## src/rtl/pc_gen.sv

```systemverilog
// pc_gen: fetch-stage program counter generator.
// Holds the fetch PC and resolves the next PC from decode-stage branch and
// jump information. Targets are relative to d_pc+4 because of the delay slot.
// Redirects that arrive while fetch is stalled are held in a one-entry buffer.
// Exception entry and ERET redirects override the stall.
// Ports:
//   clk, reset                 clock and synchronous active-low reset
//   stall                      fetch hold; decode keeps advancing
//   npc_op, br_type            next-PC operation and branch condition select
//   d_pc, imm                  decode PC and instr[25:0]
//   rs_val, rt_val             forwarded operands for conditions / jr
//   exc_req, eret_req, epc     exception entry and return controls
//   pc, pend_valid, pc_misalign  registered state
//   pc_plus4, link_addr, redirect_taken  combinational helpers
// WIDTH must be >= 32.
module pc_gen #(
   parameter int unsigned      WIDTH    = 32,
   parameter logic [WIDTH-1:0] RESET_PC = WIDTH'(32'h0000_3000),
   parameter logic [WIDTH-1:0] EXC_VEC  = WIDTH'(32'h0000_4180)
) (
   input  logic             clk,
   input  logic             reset,
   input  logic             stall,
   input  logic [2:0]       npc_op,
   input  logic [2:0]       br_type,
   input  logic [WIDTH-1:0] d_pc,
   input  logic [25:0]      imm,
   input  logic [WIDTH-1:0] rs_val,
   input  logic [WIDTH-1:0] rt_val,
   input  logic             exc_req,
   input  logic             eret_req,
   input  logic [WIDTH-1:0] epc,
   output logic [WIDTH-1:0] pc,
   output logic [WIDTH-1:0] pc_plus4,
   output logic [WIDTH-1:0] link_addr,
   output logic             redirect_taken,
   output logic             pend_valid,
   output logic             pc_misalign
);

   localparam logic [2:0] OP_BRANCH = 3'b001;
   localparam logic [2:0] OP_JUMP   = 3'b010;
   localparam logic [2:0] OP_JR     = 3'b011;

   localparam logic [2:0] BR_BEQ  = 3'b000;
   localparam logic [2:0] BR_BNE  = 3'b001;
   localparam logic [2:0] BR_BLEZ = 3'b010;
   localparam logic [2:0] BR_BGTZ = 3'b011;
   localparam logic [2:0] BR_BLTZ = 3'b100;
   localparam logic [2:0] BR_BGEZ = 3'b101;

   logic [WIDTH-1:0] pc_q, pc_d;
   logic [WIDTH-1:0] pend_target_q, pend_target_d;
   logic             pend_valid_q, pend_valid_d;
   logic             pc_misalign_q, pc_misalign_d;

   logic [WIDTH-1:0] d_pc_plus4;
   logic [WIDTH-1:0] br_offset;
   logic [WIDTH-1:0] br_target;
   logic [WIDTH-1:0] j_target;
   logic [WIDTH-1:0] redirect_target;
   logic             br_cond;
   logic             rs_zero;
   logic             rs_neg;

   // Address arithmetic shared by branch, jump and link
   assign d_pc_plus4 = d_pc + WIDTH'(4);
   assign br_offset  = {{(WIDTH-18){imm[15]}}, imm[15:0], 2'b00};
   assign br_target  = d_pc_plus4 + br_offset;
   assign j_target   = {d_pc_plus4[WIDTH-1:28], imm, 2'b00};
   assign pc_plus4   = pc_q + WIDTH'(4);
   assign link_addr  = d_pc + WIDTH'(8);

   // Signed compare-against-zero reduces to sign bit and zero detect
   assign rs_zero = (rs_val == '0);
   assign rs_neg  = rs_val[WIDTH-1];

   // Branch condition evaluation
   always_comb begin
      br_cond = 1'b0;
      case (br_type)
         BR_BEQ:  br_cond = (rs_val == rt_val);
         BR_BNE:  br_cond = (rs_val != rt_val);
         BR_BLEZ: br_cond = rs_neg | rs_zero;
         BR_BGTZ: br_cond = ~rs_neg & ~rs_zero;
         BR_BLTZ: br_cond = rs_neg;
         BR_BGEZ: br_cond = ~rs_neg;
         default: br_cond = 1'b0;
      endcase
   end

   // Redirect decision and target select
   always_comb begin
      redirect_taken  = 1'b0;
      redirect_target = pc_plus4;
      case (npc_op)
         OP_BRANCH: begin
            redirect_taken  = br_cond;
            redirect_target = br_target;
         end
         OP_JUMP: begin
            redirect_taken  = 1'b1;
            redirect_target = j_target;
         end
         OP_JR: begin
            redirect_taken  = 1'b1;
            redirect_target = rs_val;
         end
         default: begin
            redirect_taken  = 1'b0;
            redirect_target = pc_plus4;
         end
      endcase
   end

   // Next-state priority: exception, eret, stall, pending, redirect, sequential
   always_comb begin
      pc_d          = pc_plus4;
      pend_valid_d  = pend_valid_q;
      pend_target_d = pend_target_q;
      if (exc_req) begin
         pc_d         = EXC_VEC;
         pend_valid_d = 1'b0;
      end else if (eret_req) begin
         pc_d         = epc;
         pend_valid_d = 1'b0;
      end else if (stall) begin
         pc_d = pc_q;
         // First redirect captured during a stall wins
         if (redirect_taken && !pend_valid_q) begin
            pend_valid_d  = 1'b1;
            pend_target_d = redirect_target;
         end
      end else if (pend_valid_q) begin
         pc_d         = pend_target_q;
         pend_valid_d = 1'b0;
      end else if (redirect_taken) begin
         pc_d = redirect_target;
      end
      pc_misalign_d = (pc_d[1:0] != 2'b00);
   end

   // State register with synchronous active-low reset
   always_ff @(posedge clk) begin
      if (!reset) begin
         pc_q          <= RESET_PC;
         pend_valid_q  <= 1'b0;
         pend_target_q <= '0;
         pc_misalign_q <= 1'b0;
      end else begin
         pc_q          <= pc_d;
         pend_valid_q  <= pend_valid_d;
         pend_target_q <= pend_target_d;
         pc_misalign_q <= pc_misalign_d;
      end
   end

   assign pc          = pc_q;
   assign pend_valid  = pend_valid_q;
   assign pc_misalign = pc_misalign_q;

endmodule
```

## config.mk

```make
export PLATFORM = ihp-sg13g2
export DESIGN_NAME = pc_gen
export DESIGN_NICKNAME = d
export VERILOG_FILES = /design/src/rtl/pc_gen.sv
export SDC_FILE = /design/constraint.sdc
export NUM_CORES = 1
export LEC_CHECK = 0
export ABC_AREA = 1
export BUFFER_PORTS_ARGS = -buffer_cell sg13g2_buf_1
export CAP_MARGIN = 20
export CORE_MARGIN = 20
export CORE_UTILIZATION = 51
export DETAILED_ROUTE_END_ITERATION = 8
export PLACE_DENSITY = 0.89
export REMOVE_ABC_BUFFERS = 1
export SLEW_MARGIN = 0
export SYNTH_ARGS = -nofsm -noshare
export SYNTH_HDL_FRONTEND = slang
export SYNTH_SLANG_ARGS = --single-unit
```

## constraint.sdc

```tcl
create_clock -name clk -period 4.1 [get_ports clk]
set_clock_uncertainty 0.2 [all_clocks]
set_input_delay 0.205 -clock clk [delete_from_list [all_inputs] [get_ports clk]]
set_output_delay 0.205 -clock clk [all_outputs]
set_load 0.01 [all_outputs]
```

## ihp-sg13g2_excerpts/config.mk

```make
# Some lines of ihp-sg13g2/config.mk
# A value set with ?= is a default, which the design's own settings replace.
export DONT_USE_CELLS += \
sg13g2_lgcp_1 \
sg13g2_sighold \
sg13g2_slgcp_1 \
sg13g2_dfrbp_2
export CORE_MARGIN ?= 17.5
export PLACE_DENSITY ?= 0.65
export MIN_ROUTING_LAYER    ?= Metal2
export MAX_ROUTING_LAYER    ?= Metal5
```

## ihp-sg13g2_excerpts/tech.lef

```lef
# Some lines of ihp-sg13g2/lef/sg13g2_tech.lef
LAYER Metal1
  TYPE ROUTING ;
  DIRECTION HORIZONTAL ;
  PITCH 0.42 ;
  WIDTH 0.16 ;
END Metal1
LAYER Metal2
  TYPE ROUTING ;
  DIRECTION VERTICAL ;
  PITCH 0.48 ;
  WIDTH 0.20 ;
END Metal2
LAYER Metal3
  TYPE ROUTING ;
  DIRECTION HORIZONTAL ;
  PITCH 0.42 ;
  WIDTH 0.20 ;
END Metal3
LAYER Metal4
  TYPE ROUTING ;
  DIRECTION VERTICAL ;
  PITCH 0.48 ;
  WIDTH 0.20 ;
END Metal4
LAYER Metal5
  TYPE ROUTING ;
  DIRECTION HORIZONTAL ;
  PITCH 0.42 ;
  WIDTH 0.20 ;
END Metal5
# Some lines of ihp-sg13g2/lef/sg13g2_stdcell.lef
SITE CoreSite
  CLASS CORE ;
  SIZE 0.48 BY 3.78 ;
END CoreSite
```

## ihp-sg13g2_excerpts/setRC.tcl

```tcl
# Some lines of ihp-sg13g2/setRC.tcl
# Resistance in kohm and capacitance in pF, per um of wire. Final timing uses extracted values instead.
set_layer_rc -layer Metal2 -resistance 2.53519E-03 -capacitance 1.69121E-04
set_layer_rc -layer Metal3 -resistance 1.54329E-03 -capacitance 1.82832E-04
set_layer_rc -layer Metal4 -resistance 6.31424E-04 -capacitance 1.66454E-04
set_layer_rc -layer Metal5 -resistance 6.84051E-04 -capacitance 8.57431E-05
set_wire_rc -signal -resistance 2.07259E-03 -capacitance 1.73072E-04
set_wire_rc -clock -resistance 2.48603E-03 -capacitance 1.44812E-04
```

## ihp-sg13g2_excerpts/cells.lib

```liberty
/* An excerpt, not the whole library; the values are those that the flow read. Cells: for some kinds
   of gate, the type with the most total area after synthesis (run 1). Some cells of the worst setup
   path after synthesis (run 1) are included. Delay tables are given for some arcs of that path.
   Other cells, attributes and tables are omitted. */
/* ihp-sg13g2/lib/sg13g2_stdcell_typ_1p20V_25C.lib */
library (sg13g2_stdcell_typ_1p20V_25C) {
  delay_model : table_lookup;
  capacitive_load_unit (1,pf);
  leakage_power_unit : "1pW";
  time_unit : "1ns";
  voltage_unit : "1V";
  input_threshold_pct_fall : 50;
  input_threshold_pct_rise : 50;
  nom_temperature : 25;
  nom_voltage : 1.2;
  output_threshold_pct_fall : 50;
  output_threshold_pct_rise : 50;
  slew_lower_threshold_pct_fall : 20;
  slew_lower_threshold_pct_rise : 20;
  slew_upper_threshold_pct_fall : 80;
  slew_upper_threshold_pct_rise : 80;
  operating_conditions (sg13g2_stdcell_typ_1p20V_25C) {
    process : 1;
    temperature : 25;
    voltage : 1.2;
  }
  lu_table_template (TIMING_DELAY_7x7ds1) {
    variable_1 : input_net_transition;
    variable_2 : total_output_net_capacitance;
  }
  cell (sg13g2_a21oi_1) {
    area : 9.072;
    cell_leakage_power : 114.477;
    pin (Y) {
      direction : "output";
      function : "!((A1*A2)+B1)";
    }
    pin (A1) {
      direction : "input";
      capacitance : 0.00301392;
    }
    pin (A2) {
      direction : "input";
      capacitance : 0.00304949;
    }
    pin (B1) {
      direction : "input";
      capacitance : 0.00287829;
    }
  }
  cell (sg13g2_dfrbpq_1) {
    area : 48.9888;
    cell_leakage_power : 510.516;
    pin (Q) {
      direction : "output";
      function : "IQ";
    }
    pin (CLK) {
      direction : "input";
      capacitance : 0.00276968;
    }
    pin (D) {
      direction : "input";
      capacitance : 0.00141962;
    }
    pin (RESET_B) {
      direction : "input";
      capacitance : 0.00508666;
    }
    ff (IQ,IQN) {
      clear : "RESET_B'";
      clocked_on : "CLK";
      next_state : "D";
    }
  }
  cell (sg13g2_nand2_1) {
    area : 7.2576;
    cell_leakage_power : 81.2456;
    pin (Y) {
      direction : "output";
      function : "!(A*B)";
    }
    pin (A) {
      direction : "input";
      capacitance : 0.00288593;
    }
    pin (B) {
      direction : "input";
      capacitance : 0.00297812;
    }
  }
  cell (sg13g2_nand2_2) {
    area : 10.8864;
    pin (Y) {
      direction : "output";
      function : "!(A*B)";
      timing () {
        related_pin : "A";
        timing_sense : negative_unate;
        timing_type : combinational;
        cell_fall (TIMING_DELAY_7x7ds1) {
          index_1 ("0.0186, 0.0966, 0.174, 0.3294, 0.6408, 1.263, 2.5074");
          index_2 ("0.001, 0.0468, 0.078, 0.1296, 0.216, 0.36, 0.6");
          values ( \
            "0.027759, 0.128487, 0.194985, 0.3049, 0.488909, 0.795165, 1.30555", \
            "0.0486642, 0.169885, 0.237191, 0.347275, 0.531201, 0.837848, 1.34838", \
            "0.0604594, 0.205843, 0.277278, 0.388975, 0.572965, 0.879277, 1.39052", \
            "0.0763355, 0.262417, 0.345925, 0.467489, 0.655471, 0.962134, 1.4726", \
            "0.099341, 0.346731, 0.452737, 0.598365, 0.809961, 1.12933, 1.64114", \
            "0.131764, 0.467953, 0.607116, 0.796369, 1.05556, 1.42464, 1.97195", \
            "0.178595, 0.631576, 0.82412, 1.07624, 1.41814, 1.88283, 2.53313" \
          );
        }
      }
    }
    pin (A) {
      direction : "input";
      capacitance : 0.00559162;
    }
    pin (B) {
      direction : "input";
      capacitance : 0.00571313;
    }
  }
  cell (sg13g2_nor3_2) {
    area : 16.3296;
    pin (Y) {
      direction : "output";
      function : "!(A+B+C)";
      timing () {
        related_pin : "C";
        timing_sense : negative_unate;
        timing_type : combinational;
        cell_rise (TIMING_DELAY_7x7ds1) {
          index_1 ("0.0186, 0.0966, 0.174, 0.3294, 0.6408, 1.263, 2.5074");
          index_2 ("0.001, 0.0468, 0.078, 0.1296, 0.216, 0.36, 0.6");
          values ( \
            "0.0462979, 0.253526, 0.390759, 0.617562, 0.997037, 1.62928, 2.68308", \
            "0.0695274, 0.282839, 0.420789, 0.648393, 1.02916, 1.66096, 2.71514", \
            "0.0837911, 0.313448, 0.451341, 0.678827, 1.05892, 1.69223, 2.74592", \
            "0.103388, 0.372808, 0.514885, 0.74282, 1.1224, 1.75539, 2.80949", \
            "0.131708, 0.469908, 0.631673, 0.872589, 1.25616, 1.88833, 2.94145", \
            "0.171893, 0.606864, 0.806901, 1.08925, 1.50625, 2.1514, 3.20189", \
            "0.229713, 0.794729, 1.05377, 1.40776, 1.91268, 2.63493, 3.73142" \
          );
        }
      }
    }
    pin (A) {
      direction : "input";
      capacitance : 0.00575969;
    }
    pin (B) {
      direction : "input";
      capacitance : 0.0057518;
    }
    pin (C) {
      direction : "input";
      capacitance : 0.00557185;
    }
  }
  cell (sg13g2_o21ai_1) {
    area : 9.072;
    cell_leakage_power : 126.64;
    pin (Y) {
      direction : "output";
      function : "!((A1+A2)*B1)";
    }
    pin (A1) {
      direction : "input";
      capacitance : 0.00337155;
    }
    pin (A2) {
      direction : "input";
      capacitance : 0.0033406;
    }
    pin (B1) {
      direction : "input";
      capacitance : 0.00320963;
    }
  }
  cell (sg13g2_xnor2_1) {
    area : 14.5152;
    cell_leakage_power : 194.767;
    pin (Y) {
      direction : "output";
      function : "!(A^B)";
    }
    pin (A) {
      direction : "input";
      capacitance : 0.00562179;
    }
    pin (B) {
      direction : "input";
      capacitance : 0.00508831;
    }
  }
}
```

# [Cells and area after synthesis (run 1), for the excerpt's cell types]
[synth_cell_usage] lib_cell="dfrbpq_1" n=66 total_area_um2=3233.3
[synth_cell_usage] lib_cell="a21oi_1" n=122 total_area_um2=1106.8
[synth_cell_usage] lib_cell="o21ai_1" n=107 total_area_um2=970.7
[synth_cell_usage] lib_cell="xnor2_1" n=64 total_area_um2=929.0
[synth_cell_usage] lib_cell="nand2_1" n=119 total_area_um2=863.7
[synth_cell_usage] lib_cell="nand2_2" n=26 total_area_um2=283.0
[synth_cell_usage] lib_cell="nor3_2" n=6 total_area_um2=98.0
[synth_cell_usage] lib_cell="types not in the excerpt (27)" n=604 total_area_um2=5561.2
[synth_cell_usage] lib_cell="total" n=1114 total_area_um2=13045.6

# [Cell delays on the worst setup path before layout (run 1)]
# OpenSTA, ideal clock, no wires.
[synth_path_start] path_type="reg2reg" launch_clk_at_ns=0.0000
[synth_path_arcs] lib_cell="dfrbpq_1" arc="CLK -> Q" edge_in_out="rise -> rise" in_slew_ns=0.0000 fanout=6 load_pF=0.0307 arc_delay_ns=0.2327 out_arrival_ns=0.2327
[synth_path_arcs] lib_cell="nand2_2" arc="A -> Y" edge_in_out="rise -> fall" in_slew_ns=0.1323 fanout=3 load_pF=0.0133 arc_delay_ns=0.0897 out_arrival_ns=0.3224
[synth_path_arcs] lib_cell="nor3_2" arc="C -> Y" edge_in_out="fall -> rise" in_slew_ns=0.0695 fanout=3 load_pF=0.0139 arc_delay_ns=0.1210 out_arrival_ns=0.4434
[synth_path_arcs] lib_cell="nand2_2" arc="A -> Y" edge_in_out="rise -> fall" in_slew_ns=0.1280 fanout=2 load_pF=0.0106 arc_delay_ns=0.0809 out_arrival_ns=0.5242
[synth_path_arcs] lib_cell="nor2b_2" arc="A -> Y" edge_in_out="fall -> rise" in_slew_ns=0.0615 fanout=2 load_pF=0.0109 arc_delay_ns=0.0732 out_arrival_ns=0.5974
[synth_path_arcs] lib_cell="inv_2" arc="A -> Y" edge_in_out="rise -> fall" in_slew_ns=0.0694 fanout=1 load_pF=0.0055 arc_delay_ns=0.0354 out_arrival_ns=0.6329
[synth_path_arcs] lib_cell="nor2_2" arc="B -> Y" edge_in_out="fall -> rise" in_slew_ns=0.0234 fanout=2 load_pF=0.0109 arc_delay_ns=0.0628 out_arrival_ns=0.6957
[synth_path_arcs] lib_cell="inv_2" arc="A -> Y" edge_in_out="rise -> fall" in_slew_ns=0.0654 fanout=2 load_pF=0.0082 arc_delay_ns=0.0388 out_arrival_ns=0.7345
[synth_path_arcs] lib_cell="nor3_2" arc="C -> Y" edge_in_out="fall -> rise" in_slew_ns=0.0268 fanout=3 load_pF=0.0139 arc_delay_ns=0.1074 out_arrival_ns=0.8418
[synth_path_arcs] lib_cell="nand2_2" arc="A -> Y" edge_in_out="rise -> fall" in_slew_ns=0.1236 fanout=3 load_pF=0.0133 arc_delay_ns=0.0876 out_arrival_ns=0.9294
[synth_path_arcs] lib_cell="nor3_2" arc="C -> Y" edge_in_out="fall -> rise" in_slew_ns=0.0681 fanout=3 load_pF=0.0139 arc_delay_ns=0.1206 out_arrival_ns=1.0500
[synth_path_arcs] lib_cell="nand2_2" arc="A -> Y" edge_in_out="rise -> fall" in_slew_ns=0.1279 fanout=2 load_pF=0.0106 arc_delay_ns=0.0808 out_arrival_ns=1.1308
[synth_path_arcs] lib_cell="(+11 left out)"
[synth_path_arcs] lib_cell="inv_2" arc="A -> Y" edge_in_out="rise -> fall" in_slew_ns=0.0648 fanout=2 load_pF=0.0082 arc_delay_ns=0.0386 out_arrival_ns=1.8773
[synth_path_arcs] lib_cell="nor3_2" arc="C -> Y" edge_in_out="fall -> rise" in_slew_ns=0.0267 fanout=3 load_pF=0.0139 arc_delay_ns=0.1073 out_arrival_ns=1.9846
[synth_path_arcs] lib_cell="nand2_2" arc="A -> Y" edge_in_out="rise -> fall" in_slew_ns=0.1236 fanout=2 load_pF=0.0106 arc_delay_ns=0.0799 out_arrival_ns=2.0645
[synth_path_arcs] lib_cell="nor2b_2" arc="A -> Y" edge_in_out="fall -> rise" in_slew_ns=0.0608 fanout=2 load_pF=0.0109 arc_delay_ns=0.0730 out_arrival_ns=2.1375
[synth_path_arcs] lib_cell="nand2_2" arc="A -> Y" edge_in_out="rise -> fall" in_slew_ns=0.0693 fanout=2 load_pF=0.0106 arc_delay_ns=0.0652 out_arrival_ns=2.2028
[synth_path_arcs] lib_cell="nor2b_2" arc="A -> Y" edge_in_out="fall -> rise" in_slew_ns=0.0525 fanout=2 load_pF=0.0109 arc_delay_ns=0.0705 out_arrival_ns=2.2732
[synth_path_arcs] lib_cell="nand2_2" arc="A -> Y" edge_in_out="rise -> fall" in_slew_ns=0.0679 fanout=1 load_pF=0.0051 arc_delay_ns=0.0511 out_arrival_ns=2.3243
[synth_path_arcs] lib_cell="xnor2_1" arc="B -> Y" edge_in_out="fall -> fall" in_slew_ns=0.0375 fanout=3 load_pF=0.0158 arc_delay_ns=0.1402 out_arrival_ns=2.4645
[synth_path_arcs] lib_cell="a221oi_1" arc="B1 -> Y" edge_in_out="fall -> rise" in_slew_ns=0.1130 fanout=2 load_pF=0.0057 arc_delay_ns=0.1692 out_arrival_ns=2.6337
[synth_path_arcs] lib_cell="nand3_1" arc="C -> Y" edge_in_out="rise -> fall" in_slew_ns=0.1406 fanout=1 load_pF=0.0028 arc_delay_ns=0.1046 out_arrival_ns=2.7383
[synth_path_arcs] lib_cell="nand2_1" arc="A -> Y" edge_in_out="fall -> rise" in_slew_ns=0.0578 fanout=1 load_pF=0.0058 arc_delay_ns=0.0492 out_arrival_ns=2.7875
[synth_path_arcs] lib_cell="a21oi_2" arc="A1 -> Y" edge_in_out="rise -> fall" in_slew_ns=0.0427 fanout=1 load_pF=0.0014 arc_delay_ns=0.0456 out_arrival_ns=2.8331
[synth_path_end] arrival_time_ns=2.8331 required_time_ns=3.7775 setup_slack_ns=0.9444

==> results.cfg, run 1 <==
[sta]
fin_crit_sh_pct = 89.6
tightest_slew_ps = 491
slew_violations = 0
hold_violations = 0
whs_ps = 25.2
period_minus_slack_ps = 3670
drv_fanout = 1
relSlewSlack_pct = 80.4
fin_ws_ps = 428
fin_tns_setup_ps = 0
max_freq_mhz = 272
finalSetupViolCount = 0
grt_setup_unrepaired = no

[clocking]
cts-root-buf = buf_8
clock_path_buffers = 2
htree_levels = 4
path_clk_slew_ps = 30
cts_tree = built
cts_sinks = 66
cts-buffers-inserted = 17
insertion_delay_ps = 300

[routing]
drt_iter0_markers = 656
wl_per_cell_um = 27.1
detail-route-antenna-nets = 0
vias_per_cell = 5.99
drt_wl_total_um = 41000
dr_total_vias = 9058
drc = 0
dr.pass1.iters = 5

[worst_setup_path]
worstPathMaxFanout = 6
cp-end-kind = primary output
slowest_stage = dfrbpq_1
cp.arrival_ps = 3270
cp.required_ps = 3690
ff2ff_setup_slack_ps = 530
r2r_end = pc[31]$_SDFFE_PP0P_
crit_type = register to primary output
reg2regPathDepth = 34
reg2reg_from = pc[2]$_SDFFE_PP0P_
cp_common_cell = nand2_2
slowest_delay_ps = 250
startpoint_type = register

[yosys]
synth_cell_type_count = 34
ys.warnings.count = 1
syn_inst = 1114
synthTopCellsByArea = dfrbpq_1 25%, a21oi_1 8.5%, o21ai_1 7.4%
synth.largest_area_cell = dfrbpq_1
synth_top_area_share_pct = 24.8
syn_avg_cell_area_um2 = 11.7
synth_flop_cell = dfrbpq_1
synth-seq-cells = 66
syn_area_mm2 = 0.0130
yosysSeqAreaShare_pct = 24.8

[global_route]
grt_antenna_before_repair = 0
gr-total-overflow = 0
grt_pass1_vias = 8561
grt_pass1_wl_um = 60300
grt_max_degree = 17
grt_use_total_pct = 13.4

[pwr]
leakage_uw = 0.594
p_int_uw = 1660
power_frac_comb_pct = 20.4
p_per_area_mw_per_mm2 = 133
pwr-share-clk_pct = 38.5
sw_frac_of_total_pct = 24.8
pwr-share-seq_pct = 41.1
p_sw_uw = 548
vdd_drop_max_mv = 3.43

[finish]
design_area_mm2 = 0.0165
seqCellArea_mm2 = 0.00323
drive_gt1_share_pct = 5.03
final_nets = 1664
utilization_pct = 67.0
final_cell_mix = 326 x buf_1, 153 x inv_1, 122 x a21oi_1
area_growth_pct = 26.8
fillers = 1331
multi_input_area_mm2 = 0.00823
diodes = 0
final_common_cell = buf_1

[run_status]
status = finished, violations left
violations = max-fanout violations

[worst_hold_path]
hold-path-endpoint = pc[0]$_SDFF_PN0_
hp-class = input port to register
hold_start = epc[0]
hold_depth = 5

[floorplanning]
io_pins = 264
tap_cells = 0
fp-row-count = 41
design.die.area_mm2 = 0.0400
die_w_um = 200
start_util_pct = 52.8
core_mm2 = 0.0247
dieHeight_um = 200

[placed_design]
hpwl_um = 34600
gp_congestion = 0.633
dpl_cell_area_mm2 = 0.0152
io_buffers = 263
dp_slack_ps = 461

[run]
cap_violations = 0
## critical path: cells and delay by family (launching register included)
family,cells,cell delay [ps]
DFF,1,250
buffers and inverters,7,390
and+or+nand+nor,23,2190
xor gates and xnor gates,1,140
## power groups by stage
stage | clock (uW) | combinational [uW] | sequential (uW)
after floorplan | 0 | 242 | 916
after global placement | 0 | 407 | 915
after detailed placement | 0 | 418 | 916
after CTS | 854 | 441 | 908
after global routing | 881 | 494 | 910
final | 850 | 450 | 909
## metal layers
layer	GRT usage, %	wire (um)
Metal5	0.256	349
Metal2	32.8	19400
Metal4	1.10	3150
Metal3	20.9	18100
## through the flow
stage | total power (uW) | std cells
3_3_place_gp | 1320 | 1445
5_1_grt | 2280 | 1511
2_1_floorplan | 1160 | 1119
3_5_place_dp | 1330 | 1445
6_report | 2210 | 1511
4_1_cts | 2200 | 1511
## cells in the mapped netlist, types with 3 or more instances
cell type and n:
and3_1 3, buf_8 17, nand4_1 9, a21oi_1 122, nor4_1 17, nor2_2 10
nand3_1 55, a22oi_1 47, nor3_1 20, nand3b_1 4, a221oi_1 22, xnor2_1 64
inv_2 10, nand2_2 26, a21o_1 11, nor2b_1 20, buf_2 3, o21ai_1 107
xor2_1 42, nand2b_1 14, dfrbpq_1 66, buf_1 38, inv_1 139, nor2b_2 5
nor2_1 99, nand2_1 119, nor3_2 6, and2_1 13
## flip-flops by register name, summed over array words and instances, names as in the netlist
| name | flops |
|---|---|
| pend_valid | 1 |
| pc_misalign | 1 |
| pend_target_q | 32 |
| pc | 32 |
## how the worst max path moves through the flow
stage / startpoint / to / slack, ps / depth (start not counted)
after floorplan: npc_op[0] / pend_target_q[10]$_SDFFE_PN0P_ / -310 / 9
after global placement: d_pc[3] / pc[29]$_SDFFE_PP0P_ / 660 / 30
after detailed placement: d_pc[3] / pc[29]$_SDFFE_PP0P_ / 460 / 30
after CTS: pc[2]$_SDFFE_PP0P_ / pc_plus4[31] / 480 / 31
after global routing: pc[2]$_SDFFE_PP0P_ / pc_plus4[31] / 130 / 31
final: pc[2]$_SDFFE_PP0P_ / pc_plus4[31] / 430 / 31
## what timing repair did
| action | 4_1_cts | 5_1_grt |
|---|---|---|
| hold buffers | 35 | 0 |
| hold endpoints to repair | 31 | 0 |
| setup buffers | 0 | 0 |
| resized for setup | 0 | 0 |
## cell families (layout without fill, tap and decap cells)
kind of cell	after synthesis	count (layout)	synth area share, %
simple gates	420	420	27.7
flops	66	66	24.8
buf+inv	210	542	12.1
compound gates	310	310	23.5
mux	1	1	0.139
xor+xnor	106	106	11.8
other cells	1	66	0.0556
## area by class of cell
type                    instances  area share [%]
tie cells                      66            2.89
inverters                     150            5.08
clock inverters                14           0.460
repair buffers                361            17.8
multi-input cells             837            49.8
clock buffers                  17            4.53
flip-flops and latches         66            19.5
Power figures use the tool's default switching activity.
==> inputs of run 2 (changes only) <==
--- a/config.mk
+++ b/config.mk
@@ -8,9 +8,11 @@
 export ABC_AREA = 1
 export BUFFER_PORTS_ARGS = -buffer_cell sg13g2_buf_1
 export CAP_MARGIN = 20
+export CORE_ASPECT_RATIO = 0.8
 export CORE_MARGIN = 20
 export CORE_UTILIZATION = 51
 export DETAILED_ROUTE_END_ITERATION = 8
+export GPL_ROUTABILITY_DRIVEN = 0
 export PLACE_DENSITY = 0.89
 export REMOVE_ABC_BUFFERS = 1
 export SLEW_MARGIN = 0
==> results.cfg, run 2 (synthesis gave the netlist of run 1 again) <==
[global_route]
grt_max_degree = 17
use_metal3_pct = 21.5
use_metal2_pct = 33.5
busiest_layer = Metal2
grt_pass1_vias = 8753
gr-total-overflow = 0
grt_antenna_before_repair = 0
metal4_usage_pct = 0.987
grt_pass1_wl_um = 62500
grt_use_total_pct = 13.7

[finish]
drive_gt1_share_pct = 5.10
final_nets = 1664
design_area_mm2 = 0.0165
diodes = 0
finalNonFillerCells = 1511
fillers = 1337
multi_input_area_mm2 = 0.00823
final_common_cell = buf_1
seqCellArea_mm2 = 0.00323
final_cell_mix = 326 x buf_1, 153 x inv_1, 122 x a21oi_1
area_growth_pct = 26.8

[clocking]
htree_levels = 4
insertion_delay_ps = 300
cts_tree = built
post_cts_resized = 0
clock_path_buffers = 2
path_clk_slew_ps = 30
cts_setup_buffers = 0
cts-root-buf = buf_8
cts_sinks = 66
ctsHoldBuffers = 34
cts-buffers-inserted = 17

[run_status]
violations = max-fanout violations
status = finished, violations left

[worst_setup_path]
startpoint_type = register
critPathBufInv = 7
cp.arrival_ps = 3350
cp_common_cell = nand2_2
crit_family = simple AND/OR/NAND/NOR gates
cp.required_ps = 3690
slowest_stage = dfrbpq_1
cp-end-kind = primary output
crit_type = register to primary output
slowest_delay_ps = 260
worstPathMaxFanout = 6

[sta]
grt_setup_unrepaired = no
max_freq_mhz = 267
fin_crit_sh_pct = 91.5
drv_fanout = 1
period_minus_slack_ps = 3750
slew_violations = 0
hold_violations = 0
relSlewSlack_pct = 80.9
tightest_slew_ps = 478
finalSetupViolCount = 0
whs_ps = 6.99

[routing]
dr_total_vias = 9041
drt_iter0_markers = 719
drt_wl_total_um = 41800
vias_per_cell = 5.98
drc = 0
wl_per_cell_um = 27.6
detail-route-antenna-nets = 0
dr.pass1.iters = 5

[floorplanning]
start_util_pct = 52.2
fp-row-count = 37
io_pins = 264
die_w_um = 219
design.die.area_mm2 = 0.0401
dieHeight_um = 183
core_mm2 = 0.0250
tap_cells = 0

[pwr]
p_per_area_mw_per_mm2 = 133
vdd_drop_max_mv = 3.13
leakage_uw = 0.612

[placed_design]
hpwl_um = 35300
dpl.cell_count = 1446
io_buffers = 263
dpl_cell_area_mm2 = 0.0152

[worst_hold_path]
hp-class = input port to register

[run]
cap_violations = 0
run 2: cell type report:
cell class              instances  area share, %
tie cells                      66           2.90
inverters                     150           5.08
repair buffers                361           17.7
clock buffers                  17           4.53
flip-flops and latches         66           19.5
clock inverters                14          0.461
multi-input cells             837           49.8
run 2: through the flow:
step | total power [uW] | util, % | setup TNS (ps) | setup WS, ps
after floorplan | 1160 | - | -9810 | -307
after global placement | 1320 | 60.7 | 0 | 652
after detailed placement | 1340 | 60.7 | 0 | 508
after CTS | 2200 | 66.2 | 0 | 418
after global routing | 2280 | 66.2 | 0 | 82.0
final | 2200 | 66.2 | 0 | 350
run 2: worst register-to-register path, delay by kind of cell (launching register included):
| family | cells | stage delay (ps) |
|---|---|---|
| xor gates and xnor gates | 1 | 140 |
| AOI/OAI and AO/OA | 2 | 240 |
| DFF | 1 | 260 |
| buffers and inverters | 6 | 250 |
| and+or+nand+nor | 25 | 2470 |
run 2: routing by layer:
| layer | up-vias | wire length, um |
|---|---|---|
| Metal3 | 529 | 18500 |
| Metal1 | 4483 | - |
| Metal5 | - | 346 |
| Metal4 | 36 | 3540 |
| Metal2 | 3993 | 19400 |
run 2: worst paths after layout:
| check | from | to | slack, ps | depth (start not counted) |
|---|---|---|---|---|
| setup / recovery | pc[2]$_SDFFE_PP0P_ | pc_plus4[31] | 350 | 31 |
| hold / removal | reset | pc[17]$_SDFFE_PP0P_ | 7 | 3 |
| setup reg to reg | pc[2]$_SDFFE_PP0P_ | pc[31]$_SDFFE_PP0P_ | 440 | 34 |
| hold reg to reg | pend_target_q[8]$_SDFFE_PN0P_ | pend_target_q[8]$_SDFFE_PN0P_ | 130 | 2 |
run 2: power by group:
group / switching (uW) / internal, uW / total, uW
sequential: 12.5 / 896 / 909
combinational: 282 / 171 / 453
clock: 249 / 593 / 843
==> inputs of run 3 (changes only) <==
--- a/config.mk
+++ b/config.mk
@@ -5,15 +5,14 @@
 export SDC_FILE = /design/constraint.sdc
 export NUM_CORES = 1
 export LEC_CHECK = 0
-export ABC_AREA = 1
 export BUFFER_PORTS_ARGS = -buffer_cell sg13g2_buf_1
 export CAP_MARGIN = 20
 export CORE_ASPECT_RATIO = 0.8
 export CORE_MARGIN = 20
-export CORE_UTILIZATION = 51
+export CORE_UTILIZATION = 50
 export DETAILED_ROUTE_END_ITERATION = 8
 export GPL_ROUTABILITY_DRIVEN = 0
-export PLACE_DENSITY = 0.89
+export PLACE_DENSITY = 0.85
 export REMOVE_ABC_BUFFERS = 1
 export SLEW_MARGIN = 0
 export SYNTH_ARGS = -nofsm -noshare
==> results.cfg, run 3 <==
[run_status]
violations = max-fanout violations
status = finished, violations left

[finish]
final_cell_mix = 365 x buf_1, 140 x nand2_1, 130 x nor2_1, 130 x o21ai_1, 112 x xnor2_1
final_nets = 1888
drive_gt1_share_pct = 1.50
area_growth_pct = 20.5
design_area_mm2 = 0.0195
diodes = 0
final_common_cell = buf_1
utilization_pct = 62.7

[routing]
vias_per_cell = 6.62
drt-metal2-wl_um = 24300
drt_iter0_markers = 1147
dr.pass1.iters = 5
wl_metal4_um = 4390
drc = 0
detail-route-antenna-nets = 0
metal3_length_um = 24800
dr_total_vias = 11478
drt_wl_total_um = 53700
wl_per_cell_um = 31.0
routed.top_layer = Metal5

[yosys]
syn_avg_cell_area_um2 = 11.7
synthTopCellsByArea = dfrbpq_1 20%, xnor2_1 10%, o21ai_1 7.3%
syn_area_mm2 = 0.0162
ys.warnings.count = 1
yosys-top-cells-count = 140 x nand2_1, 130 x nor2_1, 130 x o21ai_1, 114 x buf_1, 112 x xnor2_1
synth.largest_area_cell = dfrbpq_1
synth-seq-cells = 66
synth_top_area_share_pct = 20.0
synth_cell_type_count = 34
yosysSeqAreaShare_pct = 20.0
yosysMostFrequentCell = nand2_1
syn_inst = 1378
synth_flop_cell = dfrbpq_1

[clocking]
cts-root-buf = buf_8
cts_setup_buffers = 0
path_clk_slew_ps = 30
post_cts_resized = 0
cts-buffers-inserted = 17
ctsHoldBuffers = 26
htree_levels = 4
cts_tree = built
cts_sinks = 66
insertion_delay_ps = 290
clock_path_buffers = 2

[floorplanning]
start_util_pct = 52.0
tap_cells = 0
core_mm2 = 0.0311
design.die.area_mm2 = 0.0484
io_pins = 264
dieHeight_um = 201
die_w_um = 241
fp-row-count = 41

[sta]
fin_crit_sh_pct = 81.3
drv_fanout = 1
hold_violations = 0
relSlewSlack_pct = 81.2
tightest_slew_ps = 471
slew_violations = 0
grt_setup_unrepaired = no
period_minus_slack_ps = 3340
fin_ws_ps = 765
max_freq_mhz = 300
whs_ps = 19.8
finalSetupViolCount = 0

[global_route]
grt_max_degree = 17
grt_pass1_vias = 10748
gr-total-overflow = 0
grt_pass1_wl_um = 78800
grt_antenna_before_repair = 0
grt_use_total_pct = 14.3

[pwr]
pwr-share-clk_pct = 36.9
vdd_drop_max_mv = 3.46
p_sw_uw = 604
p_int_uw = 1690
p_per_area_mw_per_mm2 = 118
pwr-share-seq_pct = 39.8
sw_frac_of_total_pct = 26.3
power_frac_comb_pct = 23.2
leakage_uw = 0.808
finalPower_uw = 2300

[placed_design]
hpwl_um = 45700
dp_slack_ps = 552
io_buffers = 263
dpl_cell_area_mm2 = 0.0182

[worst_setup_path]
startpoint_type = input port
crit_type = input port to register
cp.arrival_ps = 3310
cp.required_ps = 4080
worstPathMaxFanout = 8
cp-end-kind = register

[worst_hold_path]
hp-class = input port to register

[run]
cap_violations = 0
[run 3: cell count changes after synthesis, sizes merged, moves of 21 or more]
cell	delta
nand4	+25
xnor2	+48
buf	+71
nor2	+21
nor3	+30
inv	-90
o21ai	+23
mux2	+38
nor4	+24
[run 3: final timing paths]
path,startpoint,end,slack [ps],cells after the start
min reg2reg,pend_target_q[27]$_SDFFE_PN0P_,pend_target_q[27]$_SDFFE_PN0P_,110,2
min,reset,pc[13]$_SDFFE_PN1P_,20,2
max reg2reg,pc[2]$_SDFFE_PP0P_,pend_target_q[31]$_SDFFE_PN0P_,940,12
max,d_pc[6],pend_target_q[31]$_SDFFE_PN0P_,760,14
[run 3: power by group through the flow]
stage,clock (uW),sequential [uW],combinational (uW)
6_report,848,916,534
5_1_grt,883,917,578
4_1_cts,853,915,521
3_5_place_dp,0,923,502
3_3_place_gp,0,922,490
2_1_floorplan,0,921,276
[run 3: cells by family after synthesis]
family                 Yosys count  share of synthesized area, %
AND/OR/NAND/NOR                606                          33.3
buffers and inverters          190                          8.49
multiplexers                    39                          4.38
flip-flops                      66                          20.0
AO/OA/AOI/OAI                  326                          20.4
XOR/XNOR                       150                          13.5
other                            1                        0.0449
[run 3: layer usage]
layer   vias to the layer above  track usage (%)
Metal3                      712             23.3
Metal1                     5474                -
Metal2                     5270             34.2
Metal4                       22            0.772
Metal5                        -           0.0996
[run 3: critical path, stage by stage]
cell and delay [ps]:
buf_1 150, nand4_1 410, nor4_2 350, xnor2_1 300, xnor2_1 240, nor3_1 90
and4_1 140, or4_1 320, buf_1 160, a221oi_1 290, nand3_1 170, a221oi_1 230
nand3_1 140, nor2b_1 100
[run 3: through the flow]
| stage | TNS [ps] | instances |
|---|---|---|
| 6_report | 0 | 1735 |
| 5_1_grt | 0 | 1735 |
| 4_1_cts | 0 | 1735 |
| 3_5_place_dp | 0 | 1678 |
| 3_3_place_gp | 0 | 1678 |
| 2_1_floorplan | -24580 | 1313 |
[run 3: area by class of cell]
class	instances	area [um^2]
tie	66	479
multi-input combinational	1121	11600
sequential	66	3230
clock inverter	14	76.2
clock buffer	17	749
inverter	60	327
timing repair buffer	391	3070
fill	1751	11600
